This design was run with modified .lib files in place of the original ASAP7 PDK's. Gate delays, capacitances and power were changed (see the excerpt below), so these are not the results of the original ASAP7. The PDK's .lef, .gds and wire RC files are unchanged.

$ cat config.mk
export PLATFORM = asap7
export DESIGN_NAME = serial_add_ctrl
export DESIGN_NICKNAME = d
export VERILOG_FILES = /design/src/rtl/serial_add_ctrl.sv
export SDC_FILE = /design/constraint.sdc
export NUM_CORES = 1
export LEC_CHECK = 0
export BC_NLDM_LIB_FILES = /design/modified/asap7sc7p5t_AO_RVT_FF_nldm_211120.lib /design/modified/asap7sc7p5t_INVBUF_RVT_FF_nldm_220122.lib /design/modified/asap7sc7p5t_OA_RVT_FF_nldm_211120.lib /design/modified/asap7sc7p5t_SIMPLE_RVT_FF_nldm_211120.lib /design/modified/asap7sc7p5t_SEQ_RVT_FF_nldm_220123.lib
export BUFFER_PORTS_ARGS = -buffer_cell BUFx2_ASAP7_75t_R
export CAP_MARGIN = 10
export CORE_MARGIN = 1.5
export CORE_UTILIZATION = 55
export CORNER = BC
export DETAILED_ROUTE_END_ITERATION = 12
export PLACE_DENSITY = 0.79
export SLEW_MARGIN = 20
export SYNTH_ARGS = -nofsm -noshare
export SYNTH_HDL_FRONTEND = slang
export SYNTH_SLANG_ARGS = --single-unit
$ cat constraint.sdc
# times in ps, capacitances in fF
create_clock -name clk -period 250 [get_ports clk]
set_input_delay 50 -clock clk [delete_from_list [all_inputs] [get_ports clk]]
set_output_delay 50 -clock clk [all_outputs]
set_load 2 [all_outputs]
$ cat src/rtl/serial_add_ctrl.sv
// serial_add_ctrl: bit-serial LSB-first adder controller with start/busy/done handshake.
// Define SERIAL_ADD_SUB_EN to enable subtraction via the sub input.
module serial_add_ctrl #(
  parameter int WIDTH = 8
) (
  input  logic             clk,
  input  logic             rst,
  input  logic             start,
  input  logic [WIDTH-1:0] a,
  input  logic [WIDTH-1:0] b,
  input  logic             cin,
  input  logic             sub,
  output logic             busy,
  output logic             done,
  output logic [WIDTH-1:0] sum,
  output logic             cout
);
  localparam int NW = $clog2(WIDTH);
  typedef enum logic [1:0] {IDLE, RUN, DONE} state_t;
  state_t state;
  logic [WIDTH-1:0] sa, sb, rs, b_ld;
  logic [NW-1:0] n;
  logic c, s, c_nxt, c_ld;
`ifdef SERIAL_ADD_SUB_EN
  assign b_ld = sub ? ~b : b;
  assign c_ld = sub | cin;
`else
  logic unused_sub;
  assign unused_sub = sub;
  assign b_ld = b;
  assign c_ld = cin;
`endif
  always_comb begin
    s = sa[0] ^ sb[0] ^ c;
    c_nxt = (sa[0] & sb[0]) | (sa[0] & c) | (sb[0] & c);
  end
  always_ff @(posedge clk or posedge rst) begin
    if (rst) begin
      state <= IDLE;
      busy  <= 1'b0;
      done  <= 1'b0;
      sum   <= '0;
      cout  <= 1'b0;
      sa    <= '0;
      sb    <= '0;
      rs    <= '0;
      c     <= 1'b0;
      n     <= '0;
    end else begin
      case (state)
        IDLE, DONE: begin
          done <= 1'b0;
          if (start) begin
            sa    <= a;
            sb    <= b_ld;
            c     <= c_ld;
            n     <= '0;
            busy  <= 1'b1;
            state <= RUN;
          end else begin
            state <= IDLE;
          end
        end
        RUN: begin
          sa <= sa >> 1;
          sb <= sb >> 1;
          rs <= {s, rs[WIDTH-1:1]};
          c  <= c_nxt;
          n  <= n + 1'b1;
          if (n == NW'(WIDTH - 1)) begin
            sum   <= {s, rs[WIDTH-1:1]};
            cout  <= c_nxt;
            n     <= '0;
            busy  <= 1'b0;
            done  <= 1'b1;
            state <= DONE;
          end
        end
        default: state <= IDLE;
      endcase
    end
  end
endmodule

$ cat asap7_excerpts/config.mk
# Excerpt of asap7/config.mk
# A value set with ?= is a default, which the design's own settings replace.
export DONT_USE_CELLS          = *x1p*_ASAP7* *xp*_ASAP7*
export DONT_USE_CELLS          += SDF* ICG*
export MIN_ROUTING_LAYER       ?= M2
export MIN_CLK_ROUTING_LAYER   ?= M4
export MAX_ROUTING_LAYER       ?= M7
$ cat asap7_excerpts/tech.lef
# Excerpt of asap7/lef/asap7_tech_1x_201209.lef
LAYER M1
  TYPE ROUTING ;
  DIRECTION VERTICAL ;
  PITCH 0.036 ;
  WIDTH 0.018 ;
END M1
LAYER M2
  TYPE ROUTING ;
  DIRECTION HORIZONTAL ;
  WIDTH 0.018 ;
  PITCH 0.045 0.036 ;
END M2
LAYER M3
  TYPE ROUTING ;
  DIRECTION VERTICAL ;
  PITCH 0.036 ;
  WIDTH 0.018 ;
END M3
LAYER M4
  TYPE ROUTING ;
  DIRECTION HORIZONTAL ;
  PITCH 0.048 ;
  WIDTH 0.024 ;
END M4
LAYER M5
  TYPE ROUTING ;
  DIRECTION VERTICAL ;
  PITCH 0.048 ;
  WIDTH 0.024 ;
END M5
LAYER M6
  TYPE ROUTING ;
  DIRECTION HORIZONTAL ;
  PITCH 0.064 ;
  WIDTH 0.032 ;
END M6
LAYER M7
  TYPE ROUTING ;
  DIRECTION VERTICAL ;
  PITCH 0.064 ;
  WIDTH 0.032 ;
  TYPE ROUTING ;
  DIRECTION VERTICAL ;
END M7
# Excerpt of asap7/lef/asap7sc7p5t_28_R_1x_220121a.lef
SITE asap7sc7p5t
  CLASS CORE ;
  SIZE 0.054 BY 0.270 ;
END asap7sc7p5t
$ cat asap7_excerpts/setRC.tcl
# Excerpt of asap7/setRC.tcl
# kohm/um and fF/um, for estimates until the routed wires are extracted.
set_layer_rc -layer M2 -resistance 4.62311E-02 -capacitance 1.84542E-01
set_layer_rc -layer M3 -resistance 3.63251E-02 -capacitance 1.53955E-01
set_layer_rc -layer M4 -resistance 2.03083E-02 -capacitance 1.89434E-01
set_layer_rc -layer M5 -resistance 1.93005E-02 -capacitance 1.71593E-01
set_layer_rc -layer M6 -resistance 1.18619E-02 -capacitance 1.76146E-01
set_layer_rc -layer M7 -resistance 1.25311E-02 -capacitance 1.47030E-01
set_wire_rc -signal -resistance 3.23151E-02 -capacitance 1.73323E-01
set_wire_rc -clock -resistance 5.13971E-02 -capacitance 1.44549E-01
$ cat asap7_excerpts/modified/cells.lib
/* Modified .lib (not the original ASAP7 values) */
/* An excerpt, not the whole library; the values are the modified ones that the flow read. Cells:
   for some kinds of gate, the type with the most total area after synthesis (run 1). Some cells of
   the worst setup path after synthesis (run 1) are included. Some of that path's arcs have their
   delay table, with only the index points near the path's slews and loads. Where several tables fit
   an arc's edges, the slowest sets its delay; tables that set no delay on this path are left out.
   The other tables are samples, cut to their first index points. All files have the units and
   conditions of the first. Everything else is left out. */
/* /design/modified/asap7sc7p5t_AO_RVT_FF_nldm_211120.lib (modified) */
library (asap7sc7p5t_AO_RVT_FF_nldm_211120) {
  delay_model : table_lookup;
  capacitive_load_unit (1,ff);
  leakage_power_unit : "1pW";
  time_unit : "1ps";
  voltage_unit : "1V";
  input_threshold_pct_fall : 50;
  input_threshold_pct_rise : 50;
  nom_voltage : 0.77;
  output_threshold_pct_fall : 50;
  output_threshold_pct_rise : 50;
  slew_lower_threshold_pct_fall : 10;
  slew_lower_threshold_pct_rise : 10;
  slew_upper_threshold_pct_fall : 90;
  slew_upper_threshold_pct_rise : 90;
  lu_table_template (delay_template_7x7_x1) {
    variable_1 : input_net_transition;
    variable_2 : total_output_net_capacitance;
  }
  power_lut_template (power_template_7x7_x1) {
    variable_1 : input_transition_time;
    variable_2 : total_output_net_capacitance;
  }
  cell (AO221x2_ASAP7_75t_R) {
    area : 0.16038;
    pin (Y) {
      direction : output;
      function : "(A1 * A2) + (B1 * B2) + (C)";
      max_capacitance : 92.16;
      timing () {
        related_pin : "B1";
        timing_sense : positive_unate;
        timing_type : combinational;
        when : "(A1 * !A2 * B2 * !C)";
        cell_rise (delay_template_7x7_x1) {
          index_1 ("5, 10, 20");
          index_2 ("1.44, 2.88");
          values ( \
            "19.8486, 22.6524", \
            "21.1803, 24.0894", \
            "23.9401, 26.7304" \
          );
        }
      }
    }
    pin (A1) {
      direction : input;
      capacitance : 0.686367;
    }
    pin (A2) {
      direction : input;
      capacitance : 0.641152;
    }
    pin (B1) {
      direction : input;
      capacitance : 0.747524;
    }
    pin (B2) {
      direction : input;
      capacitance : 0.703642;
    }
    pin (C) {
      direction : input;
      capacitance : 0.699537;
    }
  }
  cell (AOI21x1_ASAP7_75t_R) {
    area : 0.11664;
    leakage_power () {
      value : 79.9847;
    }
    pin (Y) {
      direction : output;
      function : "(!A1 * !B) + (!A2 * !B)";
      max_capacitance : 23.04;
      timing () {
        related_pin : "B";
        timing_sense : negative_unate;
        timing_type : combinational;
        when : "(A1 * !A2)";
        cell_rise (delay_template_7x7_x1) {
          index_1 ("5, 10");
          index_2 ("5.76, 11.52");
          values ( \
            "19.5408, 33.4357", \
            "20.9714, 34.8612" \
          );
        }
      }
      internal_power () {
        related_pin : "B";
        when : "(!A1 * !A2)";
        rise_power (power_template_7x7_x1) {
          index_1 ("5, 10");
          index_2 ("0.36, 0.72");
          values ( \
            "0.509936, 0.517444", \
            "0.501354, 0.50552" \
          );
        }
      }
    }
    pin (A1) {
      direction : input;
      capacitance : 1.62412;
    }
    pin (A2) {
      direction : input;
      capacitance : 1.4276;
    }
    pin (B) {
      direction : input;
      capacitance : 1.62652;
    }
  }
}
/* /design/modified/asap7sc7p5t_INVBUF_RVT_FF_nldm_220122.lib (modified) */
library (asap7sc7p5t_INVBUF_RVT_FF_nldm_211120) {
  lu_table_template (delay_template_7x7_x1) {
    variable_1 : input_net_transition;
    variable_2 : total_output_net_capacitance;
  }
  cell (BUFx2_ASAP7_75t_R) {
    area : 0.0729;
    leakage_power () {
      value : 80.8901;
    }
    pin (Y) {
      direction : output;
      function : "A";
      max_capacitance : 92.16;
    }
    pin (A) {
      direction : input;
      capacitance : 0.657828;
    }
  }
  cell (BUFx6f_ASAP7_75t_R) {
    area : 0.1458;
    pin (Y) {
      direction : output;
      function : "A";
      max_capacitance : 184.32;
      timing () {
        related_pin : "A";
        timing_sense : positive_unate;
        timing_type : combinational;
        cell_rise (delay_template_7x7_x1) {
          index_1 ("40, 80, 160");
          index_2 ("5.76, 11.52");
          values ( \
            "19.2899, 22.108", \
            "23.622, 26.5341", \
            "28.9808, 32.0563" \
          );
        }
      }
    }
    pin (A) {
      direction : input;
      capacitance : 1.5198;
    }
  }
  cell (INVx1_ASAP7_75t_R) {
    area : 0.04374;
    leakage_power () {
      value : 31.3116;
    }
    pin (Y) {
      direction : output;
      function : "!A";
      max_capacitance : 46.08;
      timing () {
        related_pin : "A";
        timing_sense : negative_unate;
        timing_type : combinational;
        cell_rise (delay_template_7x7_x1) {
          index_1 ("5, 10, 20");
          index_2 ("0.72, 1.44");
          values ( \
            "3.7066, 5.11599", \
            "4.76141, 6.31614", \
            "6.25416, 8.31931" \
          );
        }
      }
    }
    pin (A) {
      direction : input;
      capacitance : 0.690553;
    }
  }
}
/* /design/modified/asap7sc7p5t_OA_RVT_FF_nldm_211120.lib (modified) */
library (asap7sc7p5t_OA_RVT_FF_nldm_211120) {
  lu_table_template (delay_template_7x7_x1) {
    variable_1 : input_net_transition;
    variable_2 : total_output_net_capacitance;
  }
  cell (OA31x2_ASAP7_75t_R) {
    area : 0.2187;
    leakage_power () {
      value : 149.424;
    }
    pin (Y) {
      direction : output;
      function : "(A1 * B1) + (A2 * B1) + (A3 * B1)";
      max_capacitance : 92.16;
      timing () {
        related_pin : "A1";
        timing_sense : positive_unate;
        timing_type : combinational;
        cell_rise (delay_template_7x7_x1) {
          index_1 ("5, 10, 20");
          index_2 ("1.44, 2.88");
          values ( \
            "18.3145, 20.7425", \
            "19.4667, 21.9034", \
            "22.0413, 24.4661" \
          );
        }
      }
    }
    pin (A1) {
      direction : input;
      capacitance : 1.01593;
    }
    pin (A2) {
      direction : input;
      capacitance : 1.02041;
    }
    pin (A3) {
      direction : input;
      capacitance : 1.20504;
    }
    pin (B1) {
      direction : input;
      capacitance : 0.578411;
    }
  }
}
/* /design/modified/asap7sc7p5t_SIMPLE_RVT_FF_nldm_211120.lib (modified) */
library (asap7sc7p5t_SIMPLE_RVT_FF_nldm_250407) {
  lu_table_template (delay_template_7x7) {
    variable_1 : input_net_transition;
    variable_2 : total_output_net_capacitance;
  }
  power_lut_template (power_template_7x7) {
    variable_1 : input_transition_time;
    variable_2 : total_output_net_capacitance;
  }
  cell (AND2x4_ASAP7_75t_R) {
    area : 0.1458;
    pin (Y) {
      direction : output;
      function : "(A * B)";
      max_capacitance : 184.32;
      timing () {
        related_pin : "B";
        timing_sense : positive_unate;
        timing_type : combinational;
        cell_fall (delay_template_7x7) {
          index_1 ("5, 10, 20");
          index_2 ("2.88, 5.76, 11.52");
          values ( \
            "15.6893, 18.2878, 22.7313", \
            "17.6191, 20.2133, 24.6642", \
            "21.2768, 23.8706, 28.3417" \
          );
        }
      }
    }
    pin (A) {
      direction : input;
      capacitance : 1.3878;
    }
    pin (B) {
      direction : input;
      capacitance : 1.33738;
    }
  }
  cell (AND3x1_ASAP7_75t_R) {
    area : 0.08748;
    cell_leakage_power : 59.3237;
    leakage_power () {
      value : 59.3237;
    }
    pin (Y) {
      direction : output;
      function : "(A * B * C)";
      max_capacitance : 46.08;
      internal_power () {
        related_pin : "C";
        rise_power (power_template_7x7) {
          index_1 ("5, 10");
          index_2 ("0.72, 1.44, 2.88");
          values ( \
            "0.37661, 0.386837, 0.399179", \
            "0.365505, 0.375622, 0.388002" \
          );
        }
      }
    }
    pin (A) {
      direction : input;
      capacitance : 0.803586;
    }
    pin (B) {
      direction : input;
      capacitance : 0.75331;
    }
    pin (C) {
      direction : input;
      capacitance : 0.793863;
    }
  }
  cell (FAx1_ASAP7_75t_R) {
    area : 0.20412;
    cell_leakage_power : 175.97;
    leakage_power () {
      value : 175.97;
    }
    pin (CON) {
      direction : output;
      function : "(!A * !B) + (!A * !CI) + (!B * !CI)";
      max_capacitance : 46.08;
      timing () {
        related_pin : "A";
        timing_sense : negative_unate;
        timing_type : combinational;
        cell_rise (delay_template_7x7) {
          index_1 ("5, 10, 20");
          index_2 ("0.72, 1.44, 2.88");
          values ( \
            "11.5178, 14.6173, 20.7482", \
            "12.6283, 15.7383, 21.8874", \
            "14.6598, 17.7696, 23.9342" \
          );
        }
      }
    }
    pin (SN) {
      direction : output;
      function : "(A * B * !CI) + (A * !B * CI) + (!A * B * CI) + (!A * !B * !CI)";
      max_capacitance : 46.08;
    }
    pin (A) {
      direction : input;
      capacitance : 2.63583;
    }
    pin (B) {
      direction : input;
      capacitance : 2.89215;
    }
    pin (CI) {
      direction : input;
      capacitance : 2.13016;
    }
  }
  cell (NAND2x1_ASAP7_75t_R) {
    area : 0.08748;
    cell_leakage_power : 82.5158;
    leakage_power () {
      value : 82.5158;
    }
    pin (Y) {
      direction : output;
      function : "(!A) + (!B)";
      max_capacitance : 46.08;
      timing () {
        related_pin : "A";
        timing_sense : negative_unate;
        timing_type : combinational;
        cell_rise (delay_template_7x7) {
          index_1 ("5, 10");
          index_2 ("0.72, 1.44");
          values ( \
            "6.66925, 8.39119", \
            "8.07882, 9.81105" \
          );
        }
      }
    }
    pin (A) {
      direction : input;
      capacitance : 1.33794;
    }
    pin (B) {
      direction : input;
      capacitance : 1.33988;
    }
  }
  cell (NOR3x1_ASAP7_75t_R) {
    area : 0.16038;
    cell_leakage_power : 47.0321;
    leakage_power () {
      value : 47.0321;
    }
    pin (Y) {
      direction : output;
      function : "(!A * !B * !C)";
      max_capacitance : 46.08;
      timing () {
        related_pin : "A";
        timing_sense : negative_unate;
        timing_type : combinational;
        cell_rise (delay_template_7x7) {
          index_1 ("5, 10, 20");
          index_2 ("0.72, 1.44");
          values ( \
            "7.33499, 9.59177", \
            "8.82472, 11.1117", \
            "10.7068, 13.7174" \
          );
        }
      }
    }
    pin (A) {
      direction : input;
      capacitance : 1.63616;
    }
    pin (B) {
      direction : input;
      capacitance : 1.592;
    }
    pin (C) {
      direction : input;
      capacitance : 1.54721;
    }
  }
  cell (OR3x1_ASAP7_75t_R) {
    area : 0.08748;
    cell_leakage_power : 81.5435;
    leakage_power () {
      value : 81.5435;
    }
    pin (Y) {
      direction : output;
      function : "(A) + (B) + (C)";
      max_capacitance : 46.08;
      timing () {
        related_pin : "A";
        timing_sense : positive_unate;
        timing_type : combinational;
        cell_rise (delay_template_7x7) {
          index_1 ("5, 10");
          index_2 ("0.72, 1.44");
          values ( \
            "9.88567, 11.9454", \
            "11.2783, 13.3406" \
          );
        }
      }
    }
    pin (A) {
      direction : input;
      capacitance : 0.810582;
    }
    pin (B) {
      direction : input;
      capacitance : 0.760352;
    }
    pin (C) {
      direction : input;
      capacitance : 0.801372;
    }
  }
  cell (TIEHIx1_ASAP7_75t_R) {
    area : 0.04374;
    cell_leakage_power : 1.05511;
    leakage_power () {
      value : 1.05511;
    }
    pin (H) {
      direction : output;
      function : "1";
    }
  }
}
/* /design/modified/asap7sc7p5t_SEQ_RVT_FF_nldm_220123.lib (modified) */
library (asap7sc7p5t_SEQ_RVT_FF_nldm_220123) {
  lu_table_template (delay_template_7x7) {
    variable_1 : input_net_transition;
    variable_2 : total_output_net_capacitance;
  }
  power_lut_template (passive_power_template_7x1) {
    variable_1 : input_transition_time;
  }
  cell (DFFASRHQNx1_ASAP7_75t_R) {
    area : 0.37908;
    leakage_power () {
      value : 133.47;
    }
    pin (QN) {
      direction : output;
      function : "IQN";
      max_capacitance : 46.08;
      timing () {
        related_pin : "CLK";
        timing_sense : non_unate;
        timing_type : rising_edge;
        cell_rise (delay_template_7x7) {
          index_1 ("5, 10");
          index_2 ("0.72, 1.44");
          values ( \
            "28.4468, 31.1664", \
            "29.6134, 32.3408" \
          );
        }
      }
    }
    pin (CLK) {
      direction : input;
      capacitance : 0.578625;
      internal_power () {
        when : "(!D * !RESETN * !SETN * !QN)";
        rise_power (passive_power_template_7x1) {
          index_1 ("5, 10, 20");
          values ( \
            "0.344535, 0.33955, 0.334721" \
          );
        }
      }
    }
    pin (D) {
      direction : input;
      capacitance : 0.716943;
    }
    pin (RESETN) {
      direction : input;
      capacitance : 0.923345;
    }
    pin (SETN) {
      direction : input;
      capacitance : 1.33913;
    }
    ff (IQN,IQNN) {
      clear : "!SETN";
      clocked_on : "CLK";
      next_state : "!D";
      preset : "!RESETN";
    }
  }
}
(results with the modified .lib)
; Word level (Yosys, flattened, before mapping)
; Index checks and enable logic that the tools add are counted.
[classes]
addsub = 1
n_eq_ne = 5
muxes = 17
bitwise = 7
reduce_logical = 7
[ops]
columns = cell, count
row1 = $pmux 8 s2, 2
row2 = $mux 8, 2
row3 = $mux 3, 2
row4 = $pmux 1 s2, 3
row5 = $pmux 3 s2, 1
row6 = $reduce_and 2->1, 3
row7 = $mux 1, 5
row8 = $ne 2x2->1 const B, 2
row9 = $pmux 2 s2, 1
row10 = $add 3x1->3 const B, 1
row11 = $and 1x1->1, 3
row12 = $eq 3x3->1 const B, 1
row13 = $reduce_and 3->1, 1
row14 = $eq 2x1->1 const B, 1
row15 = $eq 2x2->1 const B, 1
row16 = $logic_not 2->1, 1
row17 = $mux 2, 1
row18 = $or 1x1->1, 2
row19 = $reduce_bool 2->1, 1
row20 = $reduce_or 2->1, 1
row21 = $xor 1x1->1, 2
[word_totals]
register_bits = 41
input_bits = 21
output_inout_bits = 11

; Longest topological paths before layout
; Gate-level depths: netlist (run 1).
[depth]
depth_word = 4
mapped_depth = 5
ltp_nobuf = 4

; Least setup slack after synthesis (run 1)
; Ideal clock, no wire load.
[synth_timing]
kind = input to register
startpoint = input start
endpoint = register sa[0]
setup_ps = 11.4
arrival_time_ps = 147.3
required_ps = 238.6
slack_ps = 91.3
path_stages = 5
path_buffers = 2
cell_sequence = BUFx6f -> AND2x4 -> AOI21x1 -> BUFx6f -> AO221x2
[synth_via]
elab_chain_len = 2
[synth_rtl]
columns = item, line
row1 = "start, declared", 8  ; input logic start,
row2 = $ne 2x2->1 (no source line), n/a
row3 = $reduce_and 2->1 (no source line), n/a
row4 = "end signal, assigned", 65  ; sa <= sa >> 1;
row5 = "end, declared", 21  ; logic [WIDTH-1:0] sa, sb, rs, b_ld;
; Every way passes these cells.
; A chain may end at the register's enable or synchronous reset.

; Worst setup path in the final report (run 1)
[layout_timing]
startpoint = register n[1]
endpoint = register done
[layout_via]
elab_chain_len = 3
[layout_rtl]
columns = item, line
row1 = "start, declared", 22  ; logic [NW-1:0] n;
row2 = "start signal, assigned", 69  ; n <= n + 1'b1;
row3 = $eq 3x3->1, 70  ; if (n == NW'(WIDTH - 1)) begin
row4 = $ne 2x2->1 (no source line), n/a
row5 = $reduce_and 2->1 (no source line), n/a
row6 = "end signal, assigned", 41  ; done <= 1'b0;
row7 = "end signal, assigned", 52  ; done <= 1'b0;
row8 = "end signal, assigned", 75  ; done <= 1'b1;
row9 = "end, declared", 14  ; output logic done,
; Every way passes these cells.

; The excerpt's cells in the synthesized netlist (run 1)
[synth_cells_by_type]
columns = lib_cell, count, area_um2
row1 = DFFASRHQNx1, 40, 15.163
row2 = AND3x1, 23, 2.012
row3 = AOI21x1, 17, 1.983
row4 = INVx1, 35, 1.531
row5 = AO221x2, 8, 1.283
row6 = BUFx2, 8, 0.583
row7 = BUFx6f, 2, 0.292
row8 = OA31x2, 1, 0.219
row9 = FAx1, 1, 0.204
row10 = OR3x1, 2, 0.175
row11 = NOR3x1, 1, 0.160
row12 = AND2x4, 1, 0.146
row13 = NAND2x1, 1, 0.087
row14 = TIEHIx1, 1, 0.044
row15 = types not in the excerpt (10), 29, 3.353
row16 = total, 170, 27.235

; Worst setup path after synthesis (run 1), arc by arc
; Ideal clock, no wire load.
[synth_path_start]
kind = input to register
port_arrival_ps = 50.0
[synth_path_arcs]
columns = lib_cell, arc, edge_in_out, in_slew_ps, output_load_fF, cell_delay_ps
row1 = BUFx6f, A->Y, fall->fall, 0.0, 7.95, 11.9
row2 = AND2x4, B->Y, fall->fall, 9.5, 3.13, 17.7
row3 = AOI21x1, B->Y, fall->rise, 9.1, 8.02, 26.2
row4 = BUFx6f, A->Y, rise->rise, 49.3, 8.02, 21.4
row5 = AO221x2, B1->Y, rise->rise, 11.8, 0.72, 20.2
[synth_capture]
arrival_time_ps = 147.3
required_ps = 238.6
slack_ps = 91.3

(results with the modified .lib)
==> results.md, run 1 <==
- DRC viols: 0
- Power density over cell area: between 30000 and 40000 nW/um^2
- RR Startpoint: n[1]$_DFFE_PP0P_
- Non-Filler Instances: 290
- Skew final: between 3 and 4 ps
- Maximum clock path buffer count: 2
- Setup TNS: 0 ps
- Number of fill cells in the layout: 246
- Crit end category: register
- Share of layout cells above drive strength 1: 0.233
- Initial core utilization: 0.575
- CP Data Required Time: 278 ps
- Commonest cells after routing, fill and taps aside: 40 x DFFASRHQNx1, 40 x TIEHIx1, 37 x BUFx2, 35 x INVx1, 23 x AND3x1
- Total Routing Usage GR: 0.0589
- Final worst-path cycle share: 0.704
- Startpoint Class: register
- Clock latency on the worst-skew pair: 39 ps
- WP data arrival: 204 ps
- Hold_ws: 27.4 ps
- Routed WL per cell: about 1.6 um
- Cell Area, Synth: 27.2 um^2
- R2R depth: 4
- DR pass1 iterations: 2
- Diodes inserted: 0
- Sequential fraction of the synthesis area: 0.557
- Synthesized instance count: 170
- Final nets: roughly 260
- Post-route cell area: approximately 33 um^2
- Largest fanout on the critical path: 11
- Rows: 25
- Crit path max-delay cell type: OR3x1
- Critical path, cell by cell: OR3x1 > OR3x1 > INVx1 > AO21x1
- Worst rel slew slack: 0.669
- DPL Wire Length: 326 um
- CTS clk-pin slew, worst paths: 27 ps
- Root Buffer: BUFx2
- Crit path time final: 176 ps
- Area of the multi-input gates: 9.54 um^2
- Worst flop-to-flop path endpoint: done$_DFFE_PP0P_
- Via Count: 1823
- Die height: 10.0 um
- GRT Residual Overflow: 0
- Final setup violation count: 0
- Final hold viol count: 0
- Cell area after placement: around 32 um^2
- VDD IR max: 8.04 mV
- Maxcap violations: 0
- Unique masters post-synth: 24
- Vias per std cell: 6.29
- Placer Congestion: between 0.5 and 0.6
- Setup CP Type: reg -> reg
- Synth warn: 1
- CTS sink count: 40
- Starting DRT DRC Count: 64
- Achievable Freq: 5680 MHz
- RSZ-0062 raised after global routing: no
- First-pass GRT wire length: about 760 um
- Chip width: 10.0 um
- Largest net degree at the start of global routing: a little over 40
- Core footprint: 47.4 um^2
- Vias in the first global route: around 1700
- Syn-to-layout area delta: 19.7%
- Hold Path Class: in -> reg
- Syn avg cell area: 0.160 um^2
- CTS resizes: 0
- IO Pins: 32
- Worst-Margin Slew: 106 ps
- Pleak: 11.5 nW
- Util after Layout: 0.688
- Status: complete, no violations
- Final wirelength: 458 um
- Max-slew violation count: 0
- Placed Cells: 282
- Setup Fix Bufs, Post-CTS: 0
- Reg2Reg Setup Slack: 74 ps
- Die ar.: 101 um^2
- Total CTS buffers: 5
- IO buf count: 30
- CTS HTree Levels: 2
- ANT nets after route: 0
- Critical Path Source: n[1]$_DFFE_PP0P_
- Hold-fix buffers, CTS: 0
- Slowest cell delay on critical path: 57 ps
- CTS tree: built
- Number of synthesized register bits: 40
- Setup crit end: done$_DFFE_PP0P_
- Top cell by count, worst path: OR3x1
- Register area: 15.2 um^2
## final cells by class
class	count	share of cell area
inverter	35	0.0470
tap	50	0.0447
clock buffer	8	0.0192
sequential	40	0.465
multi-input combinational	83	0.292
timing repair buffer	34	0.0778
tie	40	0.0537
## Yosys cell counts, drive strengths merged
cell       count  share of area
AND2           2         0.0086
AND3          23          0.074
AND4           9          0.034
AO21           4          0.013
AO221         15          0.085
AO31           1         0.0086
AO32           2         0.0086
AOI21         17          0.073
BUF           11          0.035
DFFASRHQN     40           0.56
FA             1         0.0075
INV           35          0.056
NAND2          1         0.0032
NOR3           1         0.0059
OA21           2         0.0075
OA31           1         0.0080
OAI21          1         0.0043
OR3            2         0.0064
OR4            1         0.0037
TIEHI          1         0.0016
## registers in the layout (all words and copies together), names as in the netlist
signal and flops:
cout 1, done 1, n 3, state 2, sa 8, rs 7
sb 8, sum 8, c 1, busy 1
## metal layers
metal / wire (um) / up-vias / global-route usage
M1: - / 683 / -
M5: 25 / 0 / 0.0269
M3: 203 / 112 / 0.0996
M7: 0 / - / 0
M4: 41 / 20 / 0.0280
M6: 0 / 0 / 0
M2: 188 / 1008 / 0.137
## worst max-delay path: cells and delay by family (launching register included)
| kind | cells | cell delay, ps |
|---|---|---|
| compound gates | 1 | 14 |
| buf+inv | 1 | 16 |
| simple gates | 2 | 84 |
| flops | 1 | 47 |
## kinds of logic (layout without fill, tap and decap cells)
| kind of cell | Yosys count | in the layout | synth area share |
|---|---|---|---|
| AOI/OAI and AO/OA | 43 | 43 | 0.207 |
| adders and majority gates | 1 | 1 | 0.00749 |
| buffers and inverters | 46 | 77 | 0.0915 |
| DFF | 40 | 40 | 0.557 |
| other | 1 | 40 | 0.00161 |
| and+or+nand+nor | 39 | 39 | 0.135 |
## per-stage QoR
| stage | total power, W | setup slack [ps] |
|---|---|---|
| 6_report | 0.00127 | 74.1 |
| 5_1_grt | 0.00131 | 70.6 |
| 4_1_cts | 0.00127 | 75.1 |
| 3_5_place_dp | 0.00113 | 45.3 |
| 3_3_place_gp | 0.00112 | 45.5 |
| 2_1_floorplan | 0.00105 | 91.3 |
## worst min-delay path by stage
stage               cells past startpoint          startpoint            endpoint
global route                            2                b[7]   sb[7]$_DFFE_PP0P_
floorplan                               1  sum[7]$_DFFE_PP0P_  sum[7]$_DFFE_PP0P_
detailed placement                      1  sum[5]$_DFFE_PP0P_  sum[5]$_DFFE_PP0P_
finish                                  2                b[7]   sb[7]$_DFFE_PP0P_
global placement                        1  sum[4]$_DFFE_PP0P_  sum[4]$_DFFE_PP0P_
CTS                                     2                b[7]   sb[7]$_DFFE_PP0P_
## where the power goes
part           total [W]  internal, W  switching [W]  leakage, nW
sequential      0.000503     0.000412      0.0000910         3.29
combinational   0.000618     0.000307       0.000310         7.83
clock           0.000148    0.0000646      0.0000838        0.364
Power figures use the tool's default switching activity.
==> run 2: changes to the inputs <==
--- a/config.mk
+++ b/config.mk
@@ -9,10 +9,10 @@
 export BUFFER_PORTS_ARGS = -buffer_cell BUFx2_ASAP7_75t_R
 export CAP_MARGIN = 10
 export CORE_MARGIN = 1.5
-export CORE_UTILIZATION = 55
+export CORE_UTILIZATION = 51
 export CORNER = BC
 export DETAILED_ROUTE_END_ITERATION = 12
-export PLACE_DENSITY = 0.79
+export PLACE_DENSITY = 0.77
 export SLEW_MARGIN = 20
 export SYNTH_ARGS = -nofsm -noshare
 export SYNTH_HDL_FRONTEND = slang
==> constraint.sdc (replaced) <==
# times in ps, capacitances in fF
create_clock -name clk -period 160 [get_ports clk]
set_input_delay 32 -clock clk [delete_from_list [all_inputs] [get_ports clk]]
set_output_delay 32 -clock clk [all_outputs]
set_load 2 [all_outputs]
(results with the modified .lib)
==> results.md, run 2 (synthesis results as in run 1) <==
- Placer Congestion: 0.533 (+2.7%)
- Maximum clock path buffer count: 2 (unchanged)
- Vias in the first global route: 1676 (-0.18%)
- Crit path buf inv count: 2 (+1)
- Worst-Margin Slew: 103 ps (-3.12 ps)
- Status: complete, no violations
- ANT nets after route: 0 (unchanged)
- Via Count: 1817 (-0.33%)
- Chip width: 10.3 um (+2.7%)
- Max-slew violation count: 0 (unchanged)
- GRT Residual Overflow: 0 (unchanged)
- Routed WL per cell: 1.49 um (-5.9%)
- Hold_ws: 9.14 ps (-18.3 ps)
- CP Data Required Time: 188 ps (-91 ps)
- Min-Delay Path Depth: 2 (unchanged)
- RSZ-0062 raised after global routing: no
- Clock latency on the worst-skew pair: 38 ps (about the same)
- Core footprint: 51.2 um^2 (+8.0%)
- Pleak: 12.4 nW (+8.0%)
- Setup CP Type: reg -> reg
- Final nets: 267 (+2.3%)
- VDD IR max: 16.1 mV (+100%)
- Maxcap violations: 0 (unchanged)
- First-pass GRT wire length: 743 um (-1.7%)
- Crit path max-delay cell type: DFFASRHQNx1
- Hold-fix buffers, CTS: 0 (unchanged)
- Setup TNS: 0 ps (unchanged)
- Top flop regs: sa: 8 flops, sb: 8 flops, sum: 8 flops
- Place WS: 19.5 ps (-25.8 ps)
- Reg2Reg Setup Slack: 14 ps (-60 ps)
- Largest net degree at the start of global routing: 41 (unchanged)
- DR pass1 iterations: 3 (+1)
- CTS sink count: 40 (unchanged)
- Diodes inserted: 0 (unchanged)
- Commonest cells after routing, fill and taps aside: 40 x DFFASRHQNx1, 40 x TIEHIx1, 35 x INVx1, 35 x BUFx2, 23 x AND3x1
- Hold Crit Start: a[7]
- DRC viols: 0 (unchanged)
- CTS resizes: 0 (unchanged)
- Final setup violation count: 0 (unchanged)
- Total CTS buffers: 5 (unchanged)
- Final hold viol count: 0 (unchanged)
- Crit end category: register
- Achievable Freq: 6850 MHz (+20%)
- CTS clk-pin slew, worst paths: 28 ps (about the same)
- Critical path, cell by cell: INVx1 > BUFx3 > AND3x1 > OA31x2
- R2R depth: 4 (unchanged)
- Final wirelength: 443 um (-3.3%)
- WP data arrival: 174 ps (-31 ps)
- IO buf count: 30 (unchanged)
- Setup Fix Bufs, Post-CTS: 0 (unchanged)
- Total Routing Usage GR: 0.0523 (-0.00656)
- IO Pins: 32 (unchanged)
- Startpoint Class: register
- Power density over cell area: 63200 nW/um^2 (+62%)
- CTS HTree Levels: 2 (unchanged)
- Slowest cell delay on critical path: 43 ps (-14 ps)
- Rows: 26 (+4.0%)
- Largest fanout on the critical path: 13 (+2)
- Final worst-path cycle share: 0.913 (+0.209)
- Crit path time final: 146 ps (-29.9 ps)
- Share of layout cells above drive strength 1: 0.252 (+0.0187)
- Vias per std cell: 6.10 (-3.0%)
- Hold Path Class: in -> reg
- Worst flop-to-flop path endpoint: n[1]$_DFFE_PP0P_
- DPL Wire Length: 332 um (+2.0%)
- Die ar.: 106 um^2 (+5.5%)
- Hold EP: sa[7]$_DFFE_PP0P_
- Starting DRT DRC Count: 91 (+42%)
- Skew final: 3.61 ps (+0.0183 ps)
- Die height: 10.3 um (+2.7%)
- Initial core utilization: 0.532 (-0.0426)
- Worst rel slew slack: 0.679 (+0.00976)
- Root Buffer: BUFx2
- Kind of cell adding the most delay to the critical path: flip-flops
- Syn-to-layout area delta: 23.2%
- CTS tree: built
- Final WS setup: 14.0 ps (-60.1 ps)
- RR Startpoint: state[0]$_DFFE_PP0P_
run 2: cell type report:
| type | instances | area [um^2] |
|---|---|---|
| fill | 280 | 17.6 |
| sequential | 40 | 15.2 |
| multi-input combinational | 83 | 9.54 |
| timing repair buffer | 40 | 3.12 |
| tie | 40 | 1.75 |
| inverter | 35 | 1.53 |
| tap | 52 | 1.52 |
| clock buffer | 8 | 0.948 |
run 2: worst max path at each step:
| stage | startpoint | to | slack (ps) | cells past startpoint |
|---|---|---|---|---|
| after floorplan | start | sa[0]$_DFFE_PP0P_ | 19 | 5 |
| after global placement | state[0]$_DFFE_PP0P_ | n[1]$_DFFE_PP0P_ | 21 | 4 |
| after detailed placement | state[0]$_DFFE_PP0P_ | n[1]$_DFFE_PP0P_ | 19 | 4 |
| after CTS | n[1]$_DFFE_PP0P_ | sum[5]$_DFFE_PP0P_ | 15 | 4 |
| after global routing | n[1]$_DFFE_PP0P_ | sum[5]$_DFFE_PP0P_ | 12 | 4 |
| final | state[0]$_DFFE_PP0P_ | n[1]$_DFFE_PP0P_ | 14 | 4 |
run 2: stage by stage:
step	cells	instance area (um^2)	power (W)	util
2_1_floorplan	209	28.9	0.00165	-
3_3_place_gp	290	32.6	0.00180	0.637
3_5_place_dp	290	32.6	0.00181	0.637
4_1_cts	298	33.6	0.00213	0.656
5_1_grt	298	33.6	0.00219	0.656
6_report	298	33.6	0.00212	0.656
run 2: layer usage:
layer,wire length [um],global-route usage
M7,0,0
M6,0,0
M5,31,0.0288
M4,38,0.0164
M3,215,0.0968
M2,158,0.115
run 2: power breakdown:
part	internal (W)	switching [W]	leakage [nW]
combinational	0.000518	0.000495	8.40
sequential	0.000645	0.000136	3.29
clock	0.000196	0.000134	0.708
total	0.00136	0.000765	12.4
==> run 3: changes to the inputs <==
--- a/config.mk
+++ b/config.mk
@@ -9,10 +9,10 @@
 export BUFFER_PORTS_ARGS = -buffer_cell BUFx2_ASAP7_75t_R
 export CAP_MARGIN = 10
 export CORE_MARGIN = 1.5
-export CORE_UTILIZATION = 51
+export CORE_UTILIZATION = 50
 export CORNER = BC
 export DETAILED_ROUTE_END_ITERATION = 12
-export PLACE_DENSITY = 0.77
+export PLACE_DENSITY = 0.76
 export SLEW_MARGIN = 20
 export SYNTH_ARGS = -nofsm -noshare
 export SYNTH_HDL_FRONTEND = slang
(results with the modified .lib)
==> results.md, run 3 (synthesis results as in run 1) <==
- Status: complete, no violations
- M3 Use GR: 0.0902 (-0.00659)
- Number of fill cells in the layout: 288 (+2.9%)
- Max-slew violation count: 0 (unchanged)
- Commonest cells after routing, fill and taps aside: 40 x DFFASRHQNx1, 40 x TIEHIx1, 36 x BUFx2, 35 x INVx1, 23 x AND3x1
- Die height: 10.4 um (+0.71%)
- VDD IR max: 13.0 mV (-19%)
- Reg2Reg Setup Slack: 13 ps (about the same)
- Final wirelength: 441 um (-0.45%)
- DPL Wire Length: 331 um (-0.42%)
- ANT nets after route: 0 (unchanged)
- Vias in the first global route: 1654 (-1.3%)
- Slowest cell delay on critical path: 42 ps (about the same)
- Setup TNS: 0 ps (unchanged)
- Skew final: 3.86 ps (+0.254 ps)
- Crit end category: register
- WP data arrival: 175 ps (+2 ps)
- Share of layout cells above drive strength 1: 0.258 (+0.00603)
- Largest net degree at the start of global routing: 41 (unchanged)
- Crit path time final: 147 ps (+1.05 ps)
- Placer Congestion: 0.538 (+0.82%)
- Final hold viol count: 0 (unchanged)
- M4 Track Usage GR: 0.0207 (+0.00433)
- Kind of cell adding the most delay to the critical path: flip-flops
- Chip width: 10.4 um (+0.71%)
- Place WS: 9.17 ps (-10.3 ps)
- Largest fanout on the critical path: 20 (+7)
- M2 usage in global routing: 0.125 (+0.00952)
- Die ar.: 108 um^2 (+1.4%)
- DR pass1 iterations: 4 (+1)
- Clock latency on the worst-skew pair: 39 ps (about the same)
- IO Pins: 32 (unchanged)
- CTS sink count: 40 (unchanged)
- Final worst-path cycle share: 0.919 (+0.00659)
- Starting DRT DRC Count: 106 (+16%)
- CTS HTree Levels: 2 (unchanged)
- Setup CP Type: reg -> reg
- CTS clk-pin slew, worst paths: 28 ps (about the same)
- GRT Residual Overflow: 0 (unchanged)
- RSZ-0062 raised after global routing: no
- Final setup violation count: 0 (unchanged)
- Worst-Margin Slew: 96.3 ps (-6.49 ps)
- Hold EP: sb[7]$_DFFE_PP0P_
- RR Startpoint: state[0]$_DFFE_PP0P_
- Min-Delay Path Depth: 2 (unchanged)
- Switching power total: 0.000768 W (+0.41%)
- Crit path max-delay cell type: DFFASRHQNx1
- Final nets: 269 (+0.75%)
- PnR Total Power: 0.00207 W (-2.3%)
- Worst rel slew slack: 0.699 (+0.0203)
- Clock power frac: 0.131 (-0.024)
- R2R depth: 4 (unchanged)
- Top flop regs: sa: 8 flops, sb: 8 flops, sum: 8 flops
- Hold Path Class: in -> reg
- Combinational power share: 0.493 (+0.016)
- Initial core utilization: 0.528 (-0.00391)
- Via Count: 1823 (+0.33%)
- Power density over cell area: 61900 nW/um^2 (-2.1%)
- Startpoint Class: register
- Vias per std cell: 6.08 (-0.34%)
- Root Buffer: BUFx2
- Hold-fix buffers, CTS: 0 (unchanged)
- Diodes inserted: 0 (unchanged)
- CP Data Required Time: 188 ps (about the same)
- First-pass GRT wire length: 753 um (+1.3%)
- Sequential share of power: 0.376 (+0.008)
- Final WS setup: 12.9 ps (-1.05 ps)
- Internal: 0.00131 W (-3.9%)
- IO buf count: 30 (unchanged)
- Achievable Freq: 6800 MHz (-0.72%)
- DRC viols: 0 (unchanged)
- Rows: 26 (unchanged)
- Crit path buf inv count: 2 (unchanged)
- Worst flop-to-flop path endpoint: n[1]$_DFFE_PP0P_
- CTS tree: built
- Core footprint: 51.6 um^2 (+0.74%)
- Critical path, cell by cell: INVx1 > BUFx3 > AND3x1 > OA31x2
- Total CTS buffers: 5 (unchanged)
- Maxcap violations: 0 (unchanged)
- Pleak: 12.3 nW (-1.2%)
- Maximum clock path buffer count: 2 (unchanged)
- Hold Crit Start: b[7]
- Gr busiest metal: M2
- Sw frac: 0.370 (+0.0101)
- Syn-to-layout area delta: 23.0%
- Total Routing Usage GR: 0.0536 (+0.00135)
- Routed WL per cell: 1.47 um (-1.1%)
run 3: routing by layer:
metal	part of all wire	wire, um
M2	0.38	166
M3	0.44	193
M4	0.10	46
M5	0.077	34
M6	0	0
M7	0	0
run 3: cell type report:
class	instances	area (um^2)	area share
well taps	52	1.52	0.0453
clock buffers	7	0.671	0.0200
tie cells	40	1.75	0.0522
clock inverters	1	0.0875	0.00261
multi-input cells	83	9.54	0.285
inverters	35	1.53	0.0457
flip-flops and latches	40	15.2	0.453
repair buffers	42	3.24	0.0966
run 3: timing repair:
item,4_1_cts,5_1_grt
setup buffers,0,2
endpoints found under the hold margin,0,0
endpoints found under the setup margin,0,1
resized for setup,0,0
run 3: how the worst max path moves through the flow:
stage,endpoint,depth (start not counted),startpoint,slack [ps]
final,n[1]$_DFFE_PP0P_,4,state[0]$_DFFE_PP0P_,13
after CTS,n[1]$_DFFE_PP0P_,4,state[0]$_DFFE_PP0P_,4
after global routing,n[1]$_DFFE_PP0P_,4,state[0]$_DFFE_PP0P_,7
after detailed placement,n[1]$_DFFE_PP0P_,4,state[0]$_DFFE_PP0P_,9
after global placement,n[1]$_DFFE_PP0P_,4,state[0]$_DFFE_PP0P_,10
after floorplan,sa[0]$_DFFE_PP0P_,5,start,19
run 3: metrics by stage:
stage,std cells,hold WS (ps),utilization,cell area (um^2)
CTS,298,7.98,0.646,33.3
floorplan,209,31.6,-,28.9
detailed placement,290,32.9,0.632,32.6
finish,300,8.75,0.650,33.5
global placement,290,32.4,0.632,32.6
global route,300,5.48,0.650,33.5
run 3: power groups by stage:
stage	clock, W	combinational [W]	sequential, W
floorplan	0	0.000868	0.000780
global placement	0	0.000995	0.000795
detailed placement	0	0.00100	0.000800
CTS	0.000273	0.00100	0.000786
global route	0.000286	0.00107	0.000792
finish	0.000271	0.00102	0.000780
